**config.mk**
```make
export PLATFORM = asap7
export DESIGN_NAME = multi_alarm_clock_core
export DESIGN_NICKNAME = d
export VERILOG_FILES = /design/src/rtl/multi_alarm_clock_core.sv
export SDC_FILE = /design/constraint.sdc
export NUM_CORES = 1
export LEC_CHECK = 0
export BUFFER_PORTS_ARGS = -buffer_cell BUFx4_ASAP7_75t_R
export CORE_UTILIZATION = 33
export CORNER = TC
export CTS_BUF_LIST = BUFx4_ASAP7_75t_R BUFx8_ASAP7_75t_R
export DETAILED_ROUTE_END_ITERATION = 10
export PLACE_DENSITY_LB_ADDON = 0.05
export SYNTH_ARGS = -nofsm -noshare
export SYNTH_HDL_FRONTEND = slang
export SYNTH_SLANG_ARGS = --single-unit
```
**constraint.sdc**
```tcl
# times in ps, capacitances in fF
create_clock -name clock -period 1130 [get_ports clock]
set_input_delay 56.5 -clock clock [delete_from_list [all_inputs] [get_ports clock]]
set_output_delay 56.5 -clock clock [all_outputs]
set_load 10 [all_outputs]
```
**src/rtl/multi_alarm_clock_core.sv**
```systemverilog
// multi_alarm_clock_core: 24-hour HH:MM timekeeper with NUM_ALARMS independent alarms,
// handshaked keypad entry with range checking, snooze and auto-timeout ringing.
// Ports:
//   clock, reset (async, active-low)
//   time_button / alarm_button : level requests for time / alarm entry
//   alarm_sel                  : alarm targeted by entry, latched when entry starts
//   alarm_enable               : per-alarm arm mask
//   fastwatch                  : selects FAST_TICKS cycles per minute
//   key, key_valid             : BCD digit and its one-cycle qualifier
//   snooze, stop_alarm         : one-cycle strobes
//   ms_hour..ls_minute         : ASCII display digits (entry buffer while entering)
//   alarm_sound, alarm_id      : ringing flag and index of the ringing alarm
//   entry_error                : one-cycle pulse on an out-of-range entry
module multi_alarm_clock_core #(
  parameter int unsigned NUM_ALARMS    = 4,
  parameter int unsigned TICKS_PER_MIN = 6000,
  parameter int unsigned FAST_TICKS    = 1,
  parameter int unsigned SNOOZE_MIN    = 5,
  parameter int unsigned RING_MIN      = 2,
  parameter int unsigned AW            = (NUM_ALARMS > 1) ? $clog2(NUM_ALARMS) : 1
) (
  input  logic                  clock,
  input  logic                  reset,
  input  logic                  time_button,
  input  logic                  alarm_button,
  input  logic [AW-1:0]         alarm_sel,
  input  logic [NUM_ALARMS-1:0] alarm_enable,
  input  logic                  fastwatch,
  input  logic [3:0]            key,
  input  logic                  key_valid,
  input  logic                  snooze,
  input  logic                  stop_alarm,
  output logic [7:0]            ms_hour,
  output logic [7:0]            ls_hour,
  output logic [7:0]            ms_minute,
  output logic [7:0]            ls_minute,
  output logic                  alarm_sound,
  output logic [AW-1:0]         alarm_id,
  output logic                  entry_error
);
  localparam int unsigned MaxP = (TICKS_PER_MIN > FAST_TICKS) ? TICKS_PER_MIN : FAST_TICKS;
  localparam int unsigned CW   = $clog2(MaxP + 1);
  localparam int unsigned RCW  = $clog2(RING_MIN + 1);

  localparam logic [1:0] EntIdle  = 2'd0;
  localparam logic [1:0] EntTime  = 2'd1;
  localparam logic [1:0] EntAlarm = 2'd2;
  localparam logic [1:0] RingIdle = 2'd0;
  localparam logic [1:0] RingOn   = 2'd1;
  localparam logic [1:0] RingSnz  = 2'd2;

  logic [CW-1:0]  presc_q, presc_d, period;
  logic           tick;
  logic [4:0]     hour_q, hour_d;
  logic [5:0]     min_q, min_d;
  logic           changed_q;
  logic [4:0]     al_hour_q [NUM_ALARMS];
  logic [5:0]     al_min_q  [NUM_ALARMS];

  logic [1:0]     ent_state_q, ent_state_d;
  logic [15:0]    buf_q, buf_d, buf_shift;
  logic [1:0]     dig_cnt_q, dig_cnt_d;
  logic [AW-1:0]  ent_sel_q, ent_sel_d;
  logic [6:0]     ent_hh, ent_mm;
  logic           key_ok, held, last_digit, range_ok, time_commit, alarm_commit;
  logic           entry_error_q;

  logic [1:0]     ring_state_q, ring_state_d;
  logic [AW-1:0]  alarm_id_q, alarm_id_d, winner;
  logic [RCW-1:0] ring_cnt_q, ring_cnt_d;
  logic [4:0]     snz_hour_q, snz_hour_d;
  logic [5:0]     snz_min_q, snz_min_d;
  logic [6:0]     snz_sum;
  logic           match;

  // Prescaler and timekeeping; a time commit overrides a coincident tick.
  always_comb begin
    period  = fastwatch ? CW'(FAST_TICKS) : CW'(TICKS_PER_MIN);
    tick    = (presc_q == period - CW'(1));
    // >= also clamps a count left out of range by a fastwatch switch.
    presc_d = (presc_q >= period - CW'(1)) ? '0 : presc_q + CW'(1);
    hour_d  = hour_q;
    min_d   = min_q;
    if (time_commit) begin
      presc_d = '0;
      hour_d  = 5'(ent_hh);
      min_d   = 6'(ent_mm);
    end else if (tick) begin
      if (min_q == 6'd59) begin
        min_d  = '0;
        hour_d = (hour_q == 5'd23) ? '0 : hour_q + 5'd1;
      end else begin
        min_d = min_q + 6'd1;
      end
    end
  end

  // Keypad entry: digits shift in from the right, validated when the fourth arrives.
  always_comb begin
    key_ok       = key_valid && (key <= 4'd9);
    buf_shift    = {buf_q[11:0], key};
    ent_hh       = 7'(buf_shift[15:12]) * 7'd10 + 7'(buf_shift[11:8]);
    ent_mm       = 7'(buf_shift[7:4]) * 7'd10 + 7'(buf_shift[3:0]);
    held         = (ent_state_q == EntTime) ? time_button : alarm_button;
    last_digit   = ((ent_state_q == EntTime) || (ent_state_q == EntAlarm)) && held && key_ok &&
                   (dig_cnt_q == 2'd3);
    range_ok     = (ent_hh <= 7'd23) && (ent_mm <= 7'd59);
    time_commit  = last_digit && range_ok && (ent_state_q == EntTime);
    alarm_commit = last_digit && range_ok && (ent_state_q == EntAlarm);
    ent_state_d  = ent_state_q;
    buf_d        = buf_q;
    dig_cnt_d    = dig_cnt_q;
    ent_sel_d    = ent_sel_q;
    case (ent_state_q)
      EntIdle: begin
        buf_d     = '0;
        dig_cnt_d = '0;
        if (time_button) begin
          ent_state_d = EntTime;
        end else if (alarm_button) begin
          ent_state_d = EntAlarm;
          ent_sel_d   = alarm_sel;
        end
      end
      EntTime, EntAlarm: begin
        if (!held) begin
          ent_state_d = EntIdle;
        end else if (key_ok) begin
          buf_d     = buf_shift;
          dig_cnt_d = dig_cnt_q + 2'd1;
          if (dig_cnt_q == 2'd3) ent_state_d = EntIdle;
        end
      end
      default: ent_state_d = EntIdle;
    endcase
  end

  // Ringing: matches use the time registered on the previous change, so the sound
  // rises one cycle after the display moves.
  always_comb begin
    match  = 1'b0;
    winner = '0;
    for (int i = 0; i < int'(NUM_ALARMS); i++) begin
      if (!match && alarm_enable[i] && (al_hour_q[i] == hour_q) && (al_min_q[i] == min_q)) begin
        match  = 1'b1;
        winner = AW'(i);
      end
    end
    snz_sum    = 7'(min_q) + 7'(SNOOZE_MIN);
    snz_hour_d = snz_hour_q;
    snz_min_d  = snz_min_q;
    ring_state_d = ring_state_q;
    alarm_id_d   = alarm_id_q;
    ring_cnt_d   = ring_cnt_q;
    case (ring_state_q)
      RingIdle: begin
        if (changed_q && match) begin
          ring_state_d = RingOn;
          alarm_id_d   = winner;
          ring_cnt_d   = '0;
        end
      end
      RingOn: begin
        if (stop_alarm || !alarm_enable[alarm_id_q]) begin
          ring_state_d = RingIdle;
        end else if (snooze) begin
          ring_state_d = RingSnz;
          if (snz_sum >= 7'd60) begin
            snz_min_d  = 6'(snz_sum - 7'd60);
            snz_hour_d = (hour_q == 5'd23) ? '0 : hour_q + 5'd1;
          end else begin
            snz_min_d  = 6'(snz_sum);
            snz_hour_d = hour_q;
          end
        end else if (tick) begin
          if (ring_cnt_q == RCW'(RING_MIN - 1)) ring_state_d = RingIdle;
          else ring_cnt_d = ring_cnt_q + RCW'(1);
        end
      end
      RingSnz: begin
        if (stop_alarm || !alarm_enable[alarm_id_q]) begin
          ring_state_d = RingIdle;
        end else if (changed_q && (hour_q == snz_hour_q) && (min_q == snz_min_q)) begin
          ring_state_d = RingOn;
          ring_cnt_d   = '0;
        end
      end
      default: ring_state_d = RingIdle;
    endcase
  end

  always_ff @(posedge clock or negedge reset) begin
    if (!reset) begin
      presc_q       <= '0;
      hour_q        <= '0;
      min_q         <= '0;
      changed_q     <= 1'b0;
      ent_state_q   <= EntIdle;
      buf_q         <= '0;
      dig_cnt_q     <= '0;
      ent_sel_q     <= '0;
      entry_error_q <= 1'b0;
      ring_state_q  <= RingIdle;
      alarm_id_q    <= '0;
      ring_cnt_q    <= '0;
      snz_hour_q    <= '0;
      snz_min_q     <= '0;
      for (int i = 0; i < int'(NUM_ALARMS); i++) begin
        al_hour_q[i] <= '0;
        al_min_q[i]  <= '0;
      end
    end else begin
      presc_q       <= presc_d;
      hour_q        <= hour_d;
      min_q         <= min_d;
      changed_q     <= time_commit || tick;
      ent_state_q   <= ent_state_d;
      buf_q         <= buf_d;
      dig_cnt_q     <= dig_cnt_d;
      ent_sel_q     <= ent_sel_d;
      entry_error_q <= last_digit && !range_ok;
      ring_state_q  <= ring_state_d;
      alarm_id_q    <= alarm_id_d;
      ring_cnt_q    <= ring_cnt_d;
      snz_hour_q    <= snz_hour_d;
      snz_min_q     <= snz_min_d;
      for (int i = 0; i < int'(NUM_ALARMS); i++) begin
        if (alarm_commit && (ent_sel_q == AW'(i))) begin
          al_hour_q[i] <= 5'(ent_hh);
          al_min_q[i]  <= 6'(ent_mm);
        end
      end
    end
  end

  always_comb begin
    if (ent_state_q != EntIdle) begin
      ms_hour   = 8'h30 + {4'h0, buf_q[15:12]};
      ls_hour   = 8'h30 + {4'h0, buf_q[11:8]};
      ms_minute = 8'h30 + {4'h0, buf_q[7:4]};
      ls_minute = 8'h30 + {4'h0, buf_q[3:0]};
    end else begin
      ms_hour   = 8'h30 + 8'(hour_q / 5'd10);
      ls_hour   = 8'h30 + 8'(hour_q % 5'd10);
      ms_minute = 8'h30 + 8'(min_q / 6'd10);
      ls_minute = 8'h30 + 8'(min_q % 6'd10);
    end
    alarm_sound = (ring_state_q == RingOn);
    alarm_id    = alarm_id_q;
    entry_error = entry_error_q;
  end

endmodule

```
### Word level (Yosys, flattened, before mapping)

Index checks and enable logic that the tools add are counted.

* register bits: 109
* input port bits: 18
* logic and storage cells: 197

* add/subtract/negate cells: 18
* $mul: 2
* div/mod/pow operators: 4
* magnitude comparators: 6
* equal/unequal tests: 37
* mux-type cells: 54
* bitwise gates (word level): 2
* reductions and logical operators: 52

Operators by type and width (number)
* two-way mux 2 bit: 23
* two-way mux 13 bit: 3
* adder 6 x 8 -> 8 bit (first input constant): 4
* two-way mux 16 bit: 2
* two-way mux 8 bit: 4
* one-hot mux 16 bit (2 select lines): 1
* == test 6 bit: 5
* adder 6 x 4 -> 7 bit (first input constant): 4
* logical AND 1 bit: 27
* == test 5 bit: 5
* two-way mux 5 bit: 5
* two-way mux 6 bit: 4
* inequality test 2 bit (second input constant): 8
* adder 7 x 4 -> 7 bit: 2
* adder 13 x 1 -> 13 bit (second input constant): 1
* == test 13 bit: 1
* >= comparator 13 bit: 1
* subtractor 13 x 1 -> 13 bit (second input constant): 1
* multiplier 4 x 3 -> 6 bit (second input constant): 2
* inequality test 3 bit (second input constant): 4
* one-hot mux 2 bit (3 select lines): 2
* AND reduction 3 bit: 4
* == test 2 bit (second input constant): 5
* divider 5 x 4 -> 8 bit (second input constant): 1
* 31 further kinds: 56

### Longest topological paths before layout

Gate-level depths: netlist (run 1).

* depth after elaboration: 22
* mapped depth: 14

### Worst setup path before layout (run 1)

Ideal clock, no wire load.

* path type: register to register
* start point: register buf_q[0]
* end point: register hour_q[3]
* data arrival time: 505.3 ps
* setup slack: 601.1 ps
* stages on the path, launching flop included: 12
* cell sequence: DFFASRHQNx1 BUFx6f INVx1 AND2x2 FAx1 FAx1 AND2x2 OA211x2 OR5x1 BUFx6f OA211x2 AOI21x1

* cells in the longest elaborated chain, start to end: 8
* elaborated cells on any way between the ends: 10
* classes of those cells: add/sub: 1; mul: 1; order compare: 1; mux: 1; reduce/logical: 6

Ends and longest elaborated chain
* from (decl): line 61 `logic [15:0] buf_q, buf_d, buf_shift;`
* from (signal assigned): line 218 `buf_q <= buf_d;`
* multiplier 4 x 3 -> 6 bit *: line 103 `ent_mm = 7'(buf_shift[7:4]) * 7'd10 + 7'(buf_shift[3:0]);`
* adder 7 x 4 -> 7 bit *: line 103
* net ent_mm[3]: line 64 `logic [6:0] ent_hh, ent_mm;`
* <= comparator 7 x 6 -> 1 bit *: line 107 `range_ok = (ent_hh <= 7'd23) && (ent_mm <= 7'd59);`
* logical AND 1 bit *: line 107
* logical AND 1 bit * (2 in a row): line 108 `time_commit = last_digit && range_ok && (ent_state_q == EntTime);`
* nonzero test 2 bit (no line)
* AND reduction 2 bit (no line)
* to (signal assigned): line 214 `hour_q <= hour_d;`
* to (decl): line 54 `logic [4:0] hour_q, hour_d;`

The timed path passes the listed nets; every way through them passes the cells marked *.
A chain may end at the register's enable or synchronous reset.

### Worst setup path in the final report (run 1)

Same ends and word-level chain as after synthesis.

==> results of run 1 <==
## metal layers
metal,global-route usage (%),part of all wire [%],vias to the layer above
M3,15.78,49,335
M7,0,0,-
M2,19.15,43,4357
M1,-,-,2709
M6,0,0,0
M5,1.756,1.9,0
M4,1.520,5.5,37
## registers in the layout, indices dropped and copies added (netlist names)
register      count
hour_q            5
buf_q            16
ring_state_q      2
ent_sel_q         2
alarm_id          2
snz_min_q         6
al_min_q         24
ent_state_q       2
dig_cnt_q         2
min_q             6
al_hour_q        20
snz_hour_q        5
changed_q         1
entry_error       1
presc_q          13
ring_cnt_q        2
## per-stage QoR
| stage | util (%) | worst slack (ps) | std cells | cell area [µm²] | hold WS (ps) |
|---|---|---|---|---|---|
| 2_1_floorplan | - | 601.1 | 896 | 113.0 | 35.34 |
| 3_3_place_gp | 36.16 | 431.4 | 1007 | 115.9 | 60.53 |
| 3_5_place_dp | 36.16 | 415.8 | 1007 | 115.9 | 60.68 |
| 4_1_cts | 36.73 | 412.2 | 1023 | 117.7 | 4.761 |
| 5_1_grt | 36.73 | 387.8 | 1023 | 117.7 | 1.765 |
| 6_report | 36.73 | 410.2 | 1023 | 117.7 | 7.253 |
## worst paths after layout
check                                     startpoint                   endpoint  cells after the start
setup / recovery                buf_q[0]$_DFFE_PN0P_      hour_q[3]$_DFFE_PN0P_                      9
hold / removal                                 reset       presc_q[6]$_DFF_PN0_                      1
setup reg to reg                buf_q[0]$_DFFE_PN0P_      hour_q[3]$_DFFE_PN0P_                      9
hold reg to reg            snz_hour_q[2]$_DFFE_PN0P_  snz_hour_q[2]$_DFFE_PN0P_                      1
max in group asynchronous                      reset      buf_q[15]$_DFFE_PN0P_                      2
min in group clock                      alarm_sel[0]   ent_sel_q[0]$_DFFE_PN0P_                      2
## area by class of cell
class	count	area, µm²	share of cell area, %
inverters	61	2.683	2.279
multi-input cells	541	58.61	49.80
tie cells	125	5.468	4.646
clock inverters	4	0.3645	0.3097
repair buffers	39	3.951	3.357
clock buffers	12	1.443	1.226
flip-flops and latches	109	41.32	35.11
well taps	132	3.849	3.271
## kinds of logic after synthesis
| group | share of synthesized area [%] |
|---|---|
| buffers and inverters | 7.033 |
| other | 0.08131 |
| AOI/OAI and AO/OA | 21.60 |
| xor gates and xnor gates | 9.446 |
| and+or+nand+nor | 22.55 |
| DFF | 38.41 |
| adders and majority gates | 0.8809 |
## synth_stat cells (4+ instances only)
cell type	n
OR2x2	13
AO222x2	4
OAI22x1	6
AO221x1	4
DFFASRHQNx1	109
NAND2x1	83
OR3x1	34
AND4x1	6
OAI21x1	18
XOR2x2	37
AO21x1	50
XNOR2x1	4
XNOR2x2	22
FAx1	4
AND3x1	39
OA21x2	75
BUFx2	49
INVx1	60
NOR3x1	4
AOI21x1	14
AND2x2	31
OR4x1	20
BUFx3	7
NOR2x1	27
NAND3x1	4
OA211x2	21
## power groups by stage
stage	combinational, mW	clock [mW]	sequential, mW
6_report	0.171	0.0662	0.129
4_1_cts	0.172	0.0674	0.129
3_3_place_gp	0.171	0	0.132
5_1_grt	0.179	0.0706	0.131
3_5_place_dp	0.171	0	0.132
2_1_floorplan	0.171	0	0.106
## worst reg2reg max path, stage delays in order, from the launching register on
cell         delay [ps]
DFFASRHQNx1          91
INVx1                34
AND2x2               32
FAx1                 69
FAx1                144
AND2x2               46
OA211x2              46
OR5x1               123
OA211x2             100
AOI21x1              15
## cells in the final DEF (no fill, tap or decap), types with 4 or more instances in the layout
| cell type | instances |
|---|---|
| OAI21x1 | 18 |
| AO221x1 | 4 |
| XNOR2x1 | 4 |
| FAx1 | 4 |
| NAND3x1 | 4 |
| AO222x2 | 4 |
| TIELOx1 | 8 |
| NOR2x1 | 27 |
| NAND2x1 | 83 |
| OR2x2 | 13 |
| XNOR2x2 | 22 |
| OA21x2 | 75 |
| AND3x1 | 39 |
| OR4x1 | 20 |
| NOR3x1 | 4 |
| AND4x1 | 6 |
| OA211x2 | 21 |
| AO21x1 | 50 |
| BUFx4 | 46 |
| DFFASRHQNx1 | 109 |
| TIEHIx1 | 117 |
| OAI22x1 | 6 |
| AOI21x1 | 14 |
| INVx1 | 60 |
| XOR2x2 | 37 |
| AND2x2 | 31 |
| OR3x1 | 34 |
==> results.sh, run 1 <==
export IMPL_drive_above_1_share_pct=30.19
export IMPL_remaining_drc_errors=0
export IMPL_status="complete, no violations"
export IMPL_power_share_sequential_pct=35.2
export IMPL_coreArea_um2=320.4
export IMPL_antenna_left=0
export IMPL_grt_pass1_wl_mm=3.936
export IMPL_clock_power_share_pct=18.1
export IMPL_cts_buffer_depth=2
export IMPL_dp_hpwl_mm=1.825
export IMPL_p_total_mw=0.3660
export IMPL_grtUsageTotal_pct=7.856
export IMPL_path_delay_family="adder cells"
export IMPL_min_path_type="input pin to asynchronous set/reset pin"
export IMPL_clkTransAtPathRegs_ps=34
export IMPL_critical_path_peak_fanout=26
export IMPL_clock_skew_ps=5.559
export IMPL_p_leak_nw=91.62
export IMPL_ir_drop_v=0.0007281
export IMPL_cts_made_buffers=9
export IMPL_start_util_pct=33.57
export IMPL_drt_total_wl_mm=2.588
export IMPL_die_area_um2=402.2
export IMPL_gp_congestion=0.5501
export IMPL_yosysTopAreaCell="DFFASRHQNx1"
export IMPL_startpoint_type="register"
export IMPL_syn_to_final_growth_pct=9.392
export IMPL_wl_per_cell_um=2.530
export IMPL_fin_crit_ps=719.8
export IMPL_wl_m4_um=143
export IMPL_yosys_area_top_type_share_pct=38.41
export IMPL_syn_inst=773
export IMPL_syn_avg_cell_area_um2=0.1392
export IMPL_slew_violations=0
export IMPL_fmax_mhz=1389
export IMPL_worst_pin_slew_ps=229.5
export IMPL_ys_warn_count=1
export IMPL_cp_cell_sequence="INVx1 > AND2x2 > FAx1 > FAx1 > AND2x2 > OA211x2 > OR5x1 > OA211x2 > AOI21x1"
export IMPL_clock_sinks=109
export IMPL_portBuffers=37
export IMPL_cts_tree="done"
export IMPL_cts_root_buffer="BUFx4"
export IMPL_grt_overflow_total=0
export IMPL_r2r_setup_slack_ps=410
export IMPL_powerDensity_nw_per_um2=3110
export IMPL_fin_crit_sh_pct=63.70
export IMPL_m2Wirelength_mm=1.116
export IMPL_cts_resized=0
export IMPL_finalSetupViolations=0
export IMPL_nets=908
export IMPL_syn_area_um2=107.6
export IMPL_drt_iter0_drc=189
export IMPL_vias=7438
export IMPL_critPathRequiredTime_ps=1181
export IMPL_synthDistinctLibCells=44
export IMPL_cts_setup_buffers=0
export IMPL_slew_headroom_pct=28.28
export IMPL_h_tree_depth=3
export IMPL_dr_wl_m3_mm=1.278
export IMPL_ys_seq_area_share_pct=38.41
export IMPL_fillCellCount=1599
export IMPL_hold_violations=0
export IMPL_netSwitchingPower_mw=0.1569
export IMPL_synth_area_leaders="DFFASRHQNx1 (38%), OA21x2 (7.1%), NAND2x1 (6.7%), XOR2x2 (5.5%), AO21x1 (4.1%)"
export IMPL_clk_insertion_delay_late_ps=72
export IMPL_critPathCaptureType="register"
export IMPL_rsz0062_at_grt="no"
export IMPL_drt_vias_per_instance=7.271
export IMPL_netSwitchingFraction_pct=42.85
export IMPL_criticalPathCategory="register to register"
export IMPL_grt_pass1_vias=6836
export IMPL_arrival_ps=771
export IMPL_synth_ff_type="DFFASRHQNx1"
export IMPL_grt_max_degree=59
export IMPL_io_pins=54
export IMPL_drv_cap=0
export IMPL_worst_path_buf_inv=1
export IMPL_tns_ps=0
export IMPL_core_rowCount=66
export IMPL_crit_slowest_cell="FAx1"
export IMPL_fp_dieW_um=20.06
export IMPL_p_int_mw=0.2091
export IMPL_async_flop_share_pct=100.0
export IMPL_pwr_share_comb_pct=46.8
export IMPL_hold_buffers=0
export IMPL_yosys_register_bits=109
export IMPL_slowest_delay_ps=142
export IMPL_die_h_um=20.06
export IMPL_diodes=0
export IMPL_firstDrtPassIters=4
(Power assumes the default switching activity.)
==> run 2: changes to the inputs <==
Clock period 1130 ps to 670 ps, I/O delays scaled along.
==> results.sh, run 2 (same netlist as run 1, synthesis figures left out) <==
export IMPL_status="complete, no violations"
export IMPL_startpoint_type="register"
export IMPL_power_share_sequential_pct=35.6
export IMPL_io_pins=54
export IMPL_cts_root_buffer="BUFx4"
export IMPL_hold_violations=0
export IMPL_core_rowCount=66
export IMPL_fp_dieW_um=20.06
export IMPL_gp_congestion=0.5422
export IMPL_clock_sinks=109
export IMPL_path_delay_family="simple AND/OR/NAND/NOR gates"
export IMPL_h_tree_depth=3
export IMPL_clock_skew_ps=5.346
export IMPL_powerDensity_nw_per_um2=5148
export IMPL_grt_overflow_total=0
export IMPL_drt_iter0_drc=216
export IMPL_drt_total_wl_mm=2.562
export IMPL_crit_slowest_cell="OR4x1"
export IMPL_cts_tree="done"
export IMPL_vias=7516
export IMPL_finalSetupViolations=0
export IMPL_start_util_pct=33.57
export IMPL_antenna_left=0
export IMPL_worst_pin_slew_ps=202.8
export IMPL_arrival_ps=664
export IMPL_coreArea_um2=320.4
export IMPL_grtUsageTotal_pct=7.726
export IMPL_cts_resized=0
export IMPL_die_h_um=20.06
export IMPL_netSwitchingFraction_pct=43.41
export IMPL_criticalPathCategory="register to register"
export IMPL_fmax_mhz=1641
export IMPL_dr_wl_m3_mm=1.291
export IMPL_crit_top_cell="XNOR2x1"
export IMPL_drv_cap=0
export IMPL_crit_start="buf_q[0]$_DFFE_PN0P_"
export IMPL_drive_above_1_share_pct=31.04
export IMPL_p_leak_nw=92.12
export IMPL_cts_made_buffers=9
export IMPL_critPathRequiredTime_ps=724
export IMPL_tns_ps=0
export IMPL_remaining_drc_errors=0
export IMPL_m2Wirelength_mm=1.082
export IMPL_fillCellCount=1576
export IMPL_firstDrtPassIters=4
export IMPL_critPathCaptureType="register"
export IMPL_diodes=0
export IMPL_slowest_delay_ps=105
export IMPL_syn_to_final_growth_pct=9.920
export IMPL_top_regs="al_min_q: 24 flops, al_hour_q: 20 flops, buf_q: 16 flops"
export IMPL_fin_crit_ps=609.3
export IMPL_fin_crit_sh_pct=90.94
export IMPL_wl_m4_um=155
export IMPL_clk_insertion_delay_late_ps=71
export IMPL_r2r_start="buf_q[0]$_DFFE_PN0P_"
export IMPL_critical_path_peak_fanout=22
export IMPL_cp_cell_sequence="INVx1 > AND2x2 > FAx1 > FAx1 > XNOR2x1 > XNOR2x1 > XNOR2x1 > OA211x2 > OR4x1 > NAND2x1 > OA21x2"
export IMPL_regMostFlops="al_min_q"
export IMPL_drt_vias_per_instance=7.269
export IMPL_rsz0062_at_grt="no"
export IMPL_min_path_type="input pin to asynchronous set/reset pin"
export IMPL_p_int_mw=0.3445
export IMPL_die_area_um2=402.2
export IMPL_layout_commonest_cell="TIEHIx1"
export IMPL_wl_per_cell_um=2.478
export IMPL_pwr_share_comb_pct=47.7
export IMPL_postLayoutCoreUtil_pct=36.91
export IMPL_grt_pass1_wl_mm=3.877
export IMPL_worst_path_buf_inv=1
export IMPL_dp_hpwl_mm=1.790
export IMPL_slew_headroom_pct=36.61
export IMPL_slew_violations=0
export IMPL_layout_common_cells="TIEHIx1 (117), DFFASRHQNx1 (109), NAND2x1 (83)"
export IMPL_cts_buffer_depth=2
export IMPL_clkTransAtPathRegs_ps=32
export IMPL_cts_setup_buffers=0
export IMPL_largest_reg_flops=24
export IMPL_nets=919
export IMPL_portBuffers=37
export IMPL_grt_pass1_vias=6676
export IMPL_ir_drop_v=0.001262
export IMPL_netSwitchingPower_mw=0.2643
export IMPL_grt_max_degree=72
export IMPL_clock_power_share_pct=16.7
==> run 2: changes by cell type in the layout (fill, tap and decap cells not counted), sizes merged <==
| cell | delta |
|---|---|
| BUF | +9 |
| INV | +2 |
==> run 2: worst paths after layout <==
check | to | slack, ps | depth (start not counted)
worst min register to register | snz_hour_q[2]$_DFFE_PN0P_ | 58 | 1
max in group asynchronous | al_hour_q[15]$_DFFE_PN0P_ | 509 | 3
min in group clock | ent_state_q[1]$_DFFE_PN0P_ | 8 | 4
worst max-delay path | al_hour_q[2]$_DFFE_PN0P_ | 61 | 11
worst min-delay path | presc_q[9]$_DFF_PN0_ | 8 | 2
worst max register to register | al_hour_q[2]$_DFFE_PN0P_ | 61 | 11
==> run 2: per-layer routing <==
layer / GRT usage [%] / share of wire [%] / up-vias
M2: 18.31 / 42 / 4418
M1: - / - / 2732
M4: 2.203 / 6.0 / 27
M7: 0 / 0 / -
M3: 15.84 / 50 / 339
M6: 0 / 0 / 0
M5: 1.144 / 1.2 / 0
==> run 2: final cells by class <==
| type | count | area [µm²] | share of cell area [%] |
|---|---|---|---|
| multi-input cells | 541 | 58.61 | 49.56 |
| clock buffers | 10 | 1.094 | 0.9247 |
| tie cells | 125 | 5.468 | 4.623 |
| clock inverters | 6 | 0.4520 | 0.3822 |
| repair buffers | 50 | 4.782 | 4.044 |
| flip-flops and latches | 109 | 41.32 | 34.94 |
| well taps | 132 | 3.849 | 3.255 |
| inverters | 61 | 2.683 | 2.269 |
==> run 2: per-stage QoR <==
stage          cell area [µm²]  setup WS, ps  cells  hold slack [ps]  power, mW
5_1_grt                  118.3         26.71   1034            1.762     0.6340
4_1_cts                  118.3         57.60   1034            3.464     0.6139
3_3_place_gp             116.1         71.89   1009            59.98     0.5129
3_5_place_dp             116.1         59.94   1009            60.40     0.5131
6_report                 118.3         60.72   1034            8.087     0.6088
2_1_floorplan            113.0         141.1    896            12.34     0.4667
==> run 2: power groups by stage <==
stage                     registers, mW  logic [mW]  clock network (mW)
final                             0.217       0.290               0.101
after global routing              0.221       0.304               0.109
after CTS                         0.218       0.291               0.104
after detailed placement          0.223       0.290                   0
after global placement            0.223       0.289                   0
after floorplan                   0.179       0.288                   0
==> run 2: repair_timing <==
action,4_1_cts,5_1_grt
hold endpoints to repair,43,0
hold buffers,9,0
setup endpoints to repair,0,0
==> run 3: changes to the inputs <==
Settings changed: CAP_MARGIN from default to 20.
Clock period 670 ps to 780 ps, I/O delays scaled along.
==> results.sh, run 3 (same netlist as run 1, synthesis figures left out) <==
export IMPL_grt_pass1_vias=6787
export IMPL_grtUsageTotal_pct=7.827
export IMPL_min_path_type="input pin to register"
export IMPL_p_leak_nw=92.57
export IMPL_antenna_left=0
export IMPL_p_int_mw=0.2952
export IMPL_hp_start="key[1]"
export IMPL_finalSetupViolations=0
export IMPL_status="complete, no violations"
export IMPL_dp_hpwl_mm=1.820
export IMPL_h_tree_depth=3
export IMPL_grt_max_degree=64
export IMPL_clock_skew_ps=6.813
export IMPL_ir_drop_v=0.001055
export IMPL_startpoint_type="register"
export IMPL_clkTransAtPathRegs_ps=36
export IMPL_reg2reg_to="hour_q[3]$_DFFE_PN0P_"
export IMPL_fmax_mhz=1500
export IMPL_coreArea_um2=320.4
export IMPL_hold_buffers=9
export IMPL_nets=921
export IMPL_clock_power_share_pct=17.8
export IMPL_cts_made_buffers=9
export IMPL_r2r_start="buf_q[0]$_DFFE_PN0P_"
export IMPL_rsz0062_at_grt="no"
export IMPL_critPathCaptureType="register"
export IMPL_netSwitchingFraction_pct=44.28
export IMPL_layout_setup_ws_ps=113.2
export IMPL_fin_crit_sh_pct=85.49
export IMPL_critical_path_peak_fanout=21
export IMPL_core_rowCount=66
export IMPL_syn_to_final_growth_pct=10.81
export IMPL_portBuffers=37
export IMPL_drv_cap=0
export IMPL_grt_pass1_wl_mm=3.922
export IMPL_die_area_um2=402.2
export IMPL_worst_pin_slew_ps=203.5
export IMPL_slew_headroom_pct=36.41
export IMPL_critPathRequiredTime_ps=833
export IMPL_hold_violations=0
export IMPL_fin_hold_ws_ps=7.316
export IMPL_arrival_ps=720
export IMPL_instances_no_fill=1036
export IMPL_firstDrtPassIters=4
export IMPL_wl_per_cell_um=2.491
export IMPL_hold_path_endpoint="buf_q[1]$_DFFE_PN0P_"
export IMPL_largest_reg_flops=24
export IMPL_start_util_pct=33.57
export IMPL_io_pins=54
export IMPL_gp_congestion=0.5510
export IMPL_layout_common_cells="TIEHIx1 (117), DFFASRHQNx1 (109), NAND2x1 (83)"
export IMPL_grt_util_m2_pct=18.51
export IMPL_top_regs="al_min_q: 24 flops, al_hour_q: 20 flops, buf_q: 16 flops"
export IMPL_vias=7473
export IMPL_r2r_cells=11
export IMPL_tns_ps=0
export IMPL_drt_total_wl_mm=2.581
export IMPL_cts_tree="done"
export IMPL_fillCellCount=1550
export IMPL_slew_violations=0
export IMPL_min_path_cells=3
export IMPL_cts_resized=0
export IMPL_drt_vias_per_instance=7.213
export IMPL_power_share_sequential_pct=35.2
export IMPL_fp_dieW_um=20.06
export IMPL_cts_buffer_depth=2
export IMPL_use_m4_pct=2.058
export IMPL_cts_setup_buffers=0
export IMPL_die_h_um=20.06
export IMPL_cts_root_buffer="BUFx4"
export IMPL_regMostFlops="al_min_q"
export IMPL_powerDensity_nw_per_um2=4445
export IMPL_remaining_drc_errors=0
export IMPL_clk_insertion_delay_late_ps=74
export IMPL_clock_sinks=109
export IMPL_layout_commonest_cell="TIEHIx1"
export IMPL_drt_iter0_drc=165
export IMPL_drive_above_1_share_pct=31.19
export IMPL_dpl_cell_count=1009
export IMPL_busiest_layer="M2"
export IMPL_pre_cts_ws_ps=119.1
export IMPL_r2r_setup_slack_ps=113
export IMPL_pwr_share_comb_pct=47.1
export IMPL_grt_overflow_total=0
export IMPL_fin_crit_ps=666.8
export IMPL_netSwitchingPower_mw=0.2347
export IMPL_diodes=0
export IMPL_criticalPathCategory="register to register"
export IMPL_m3_usage_pct=16.08
run 3: critical path: stages (launching register included):
cell and delay, ps:
DFFASRHQNx1 91, INVx1 33, AND2x2 32, FAx1 65, FAx1 48, XNOR2x1 35, XNOR2x1 27, XNOR2x1 32
OA211x2 54, OR5x1 118, OA211x2 86, AOI21x1 14
run 3: layer usage:
layer / routed length [µm] / vias to the layer above
M3: 1304 / 317
M4: 154 / 38
M5: 38 / 0
M1: - / 2735
M6: 0 / 0
M7: 0 / -
M2: 1084 / 4383
run 3: worst max-delay path by stage:
stage / startpoint / to / slack [ps] / depth (start not counted)
2_1_floorplan: buf_q[0]$_DFFE_PN0P_ / hour_q[3]$_DFFE_PN0P_ / 251 / 11
3_3_place_gp: buf_q[0]$_DFFE_PN0P_ / hour_q[3]$_DFFE_PN0P_ / 133 / 11
3_5_place_dp: buf_q[0]$_DFFE_PN0P_ / hour_q[3]$_DFFE_PN0P_ / 119 / 11
4_1_cts: buf_q[0]$_DFFE_PN0P_ / hour_q[3]$_DFFE_PN0P_ / 116 / 11
5_1_grt: buf_q[0]$_DFFE_PN0P_ / hour_q[3]$_DFFE_PN0P_ / 85 / 11
6_report: buf_q[0]$_DFFE_PN0P_ / hour_q[3]$_DFFE_PN0P_ / 113 / 11
run 3: final cells by class:
| type | count | area (µm²) | share of cell area, % |
|---|---|---|---|
| Clock buffer | 9 | 0.9185 | 0.7705 |
| Clock inverter | 7 | 1.443 | 1.211 |
| Inverter | 61 | 2.683 | 2.250 |
| Multi-Input combinational cell | 541 | 58.61 | 49.16 |
| Sequential cell | 109 | 41.32 | 34.66 |
| Tap cell | 132 | 3.849 | 3.229 |
| Tie cell | 125 | 5.468 | 4.586 |
| Timing Repair Buffer | 52 | 4.928 | 4.134 |
run 3: power by group through the flow:
stage                     Sequential [mW]  Combinational (mW)  Clock, mW
after global routing                0.189               0.261      0.102
after global placement              0.191               0.249          0
after detailed placement            0.192               0.249          0
final                               0.186               0.249     0.0942
after floorplan                     0.153               0.247          0
after CTS                           0.187               0.250     0.0968
run 3: per-stage QoR:
step	util, %	cell area, µm²	power [mW]
after CTS	37.16	119.1	0.5340
after detailed placement	36.22	116.1	0.4402
final	37.21	119.2	0.5300
after global placement	36.22	116.1	0.4399
after floorplan	-	113.0	0.4009
after global routing	37.21	119.2	0.5518
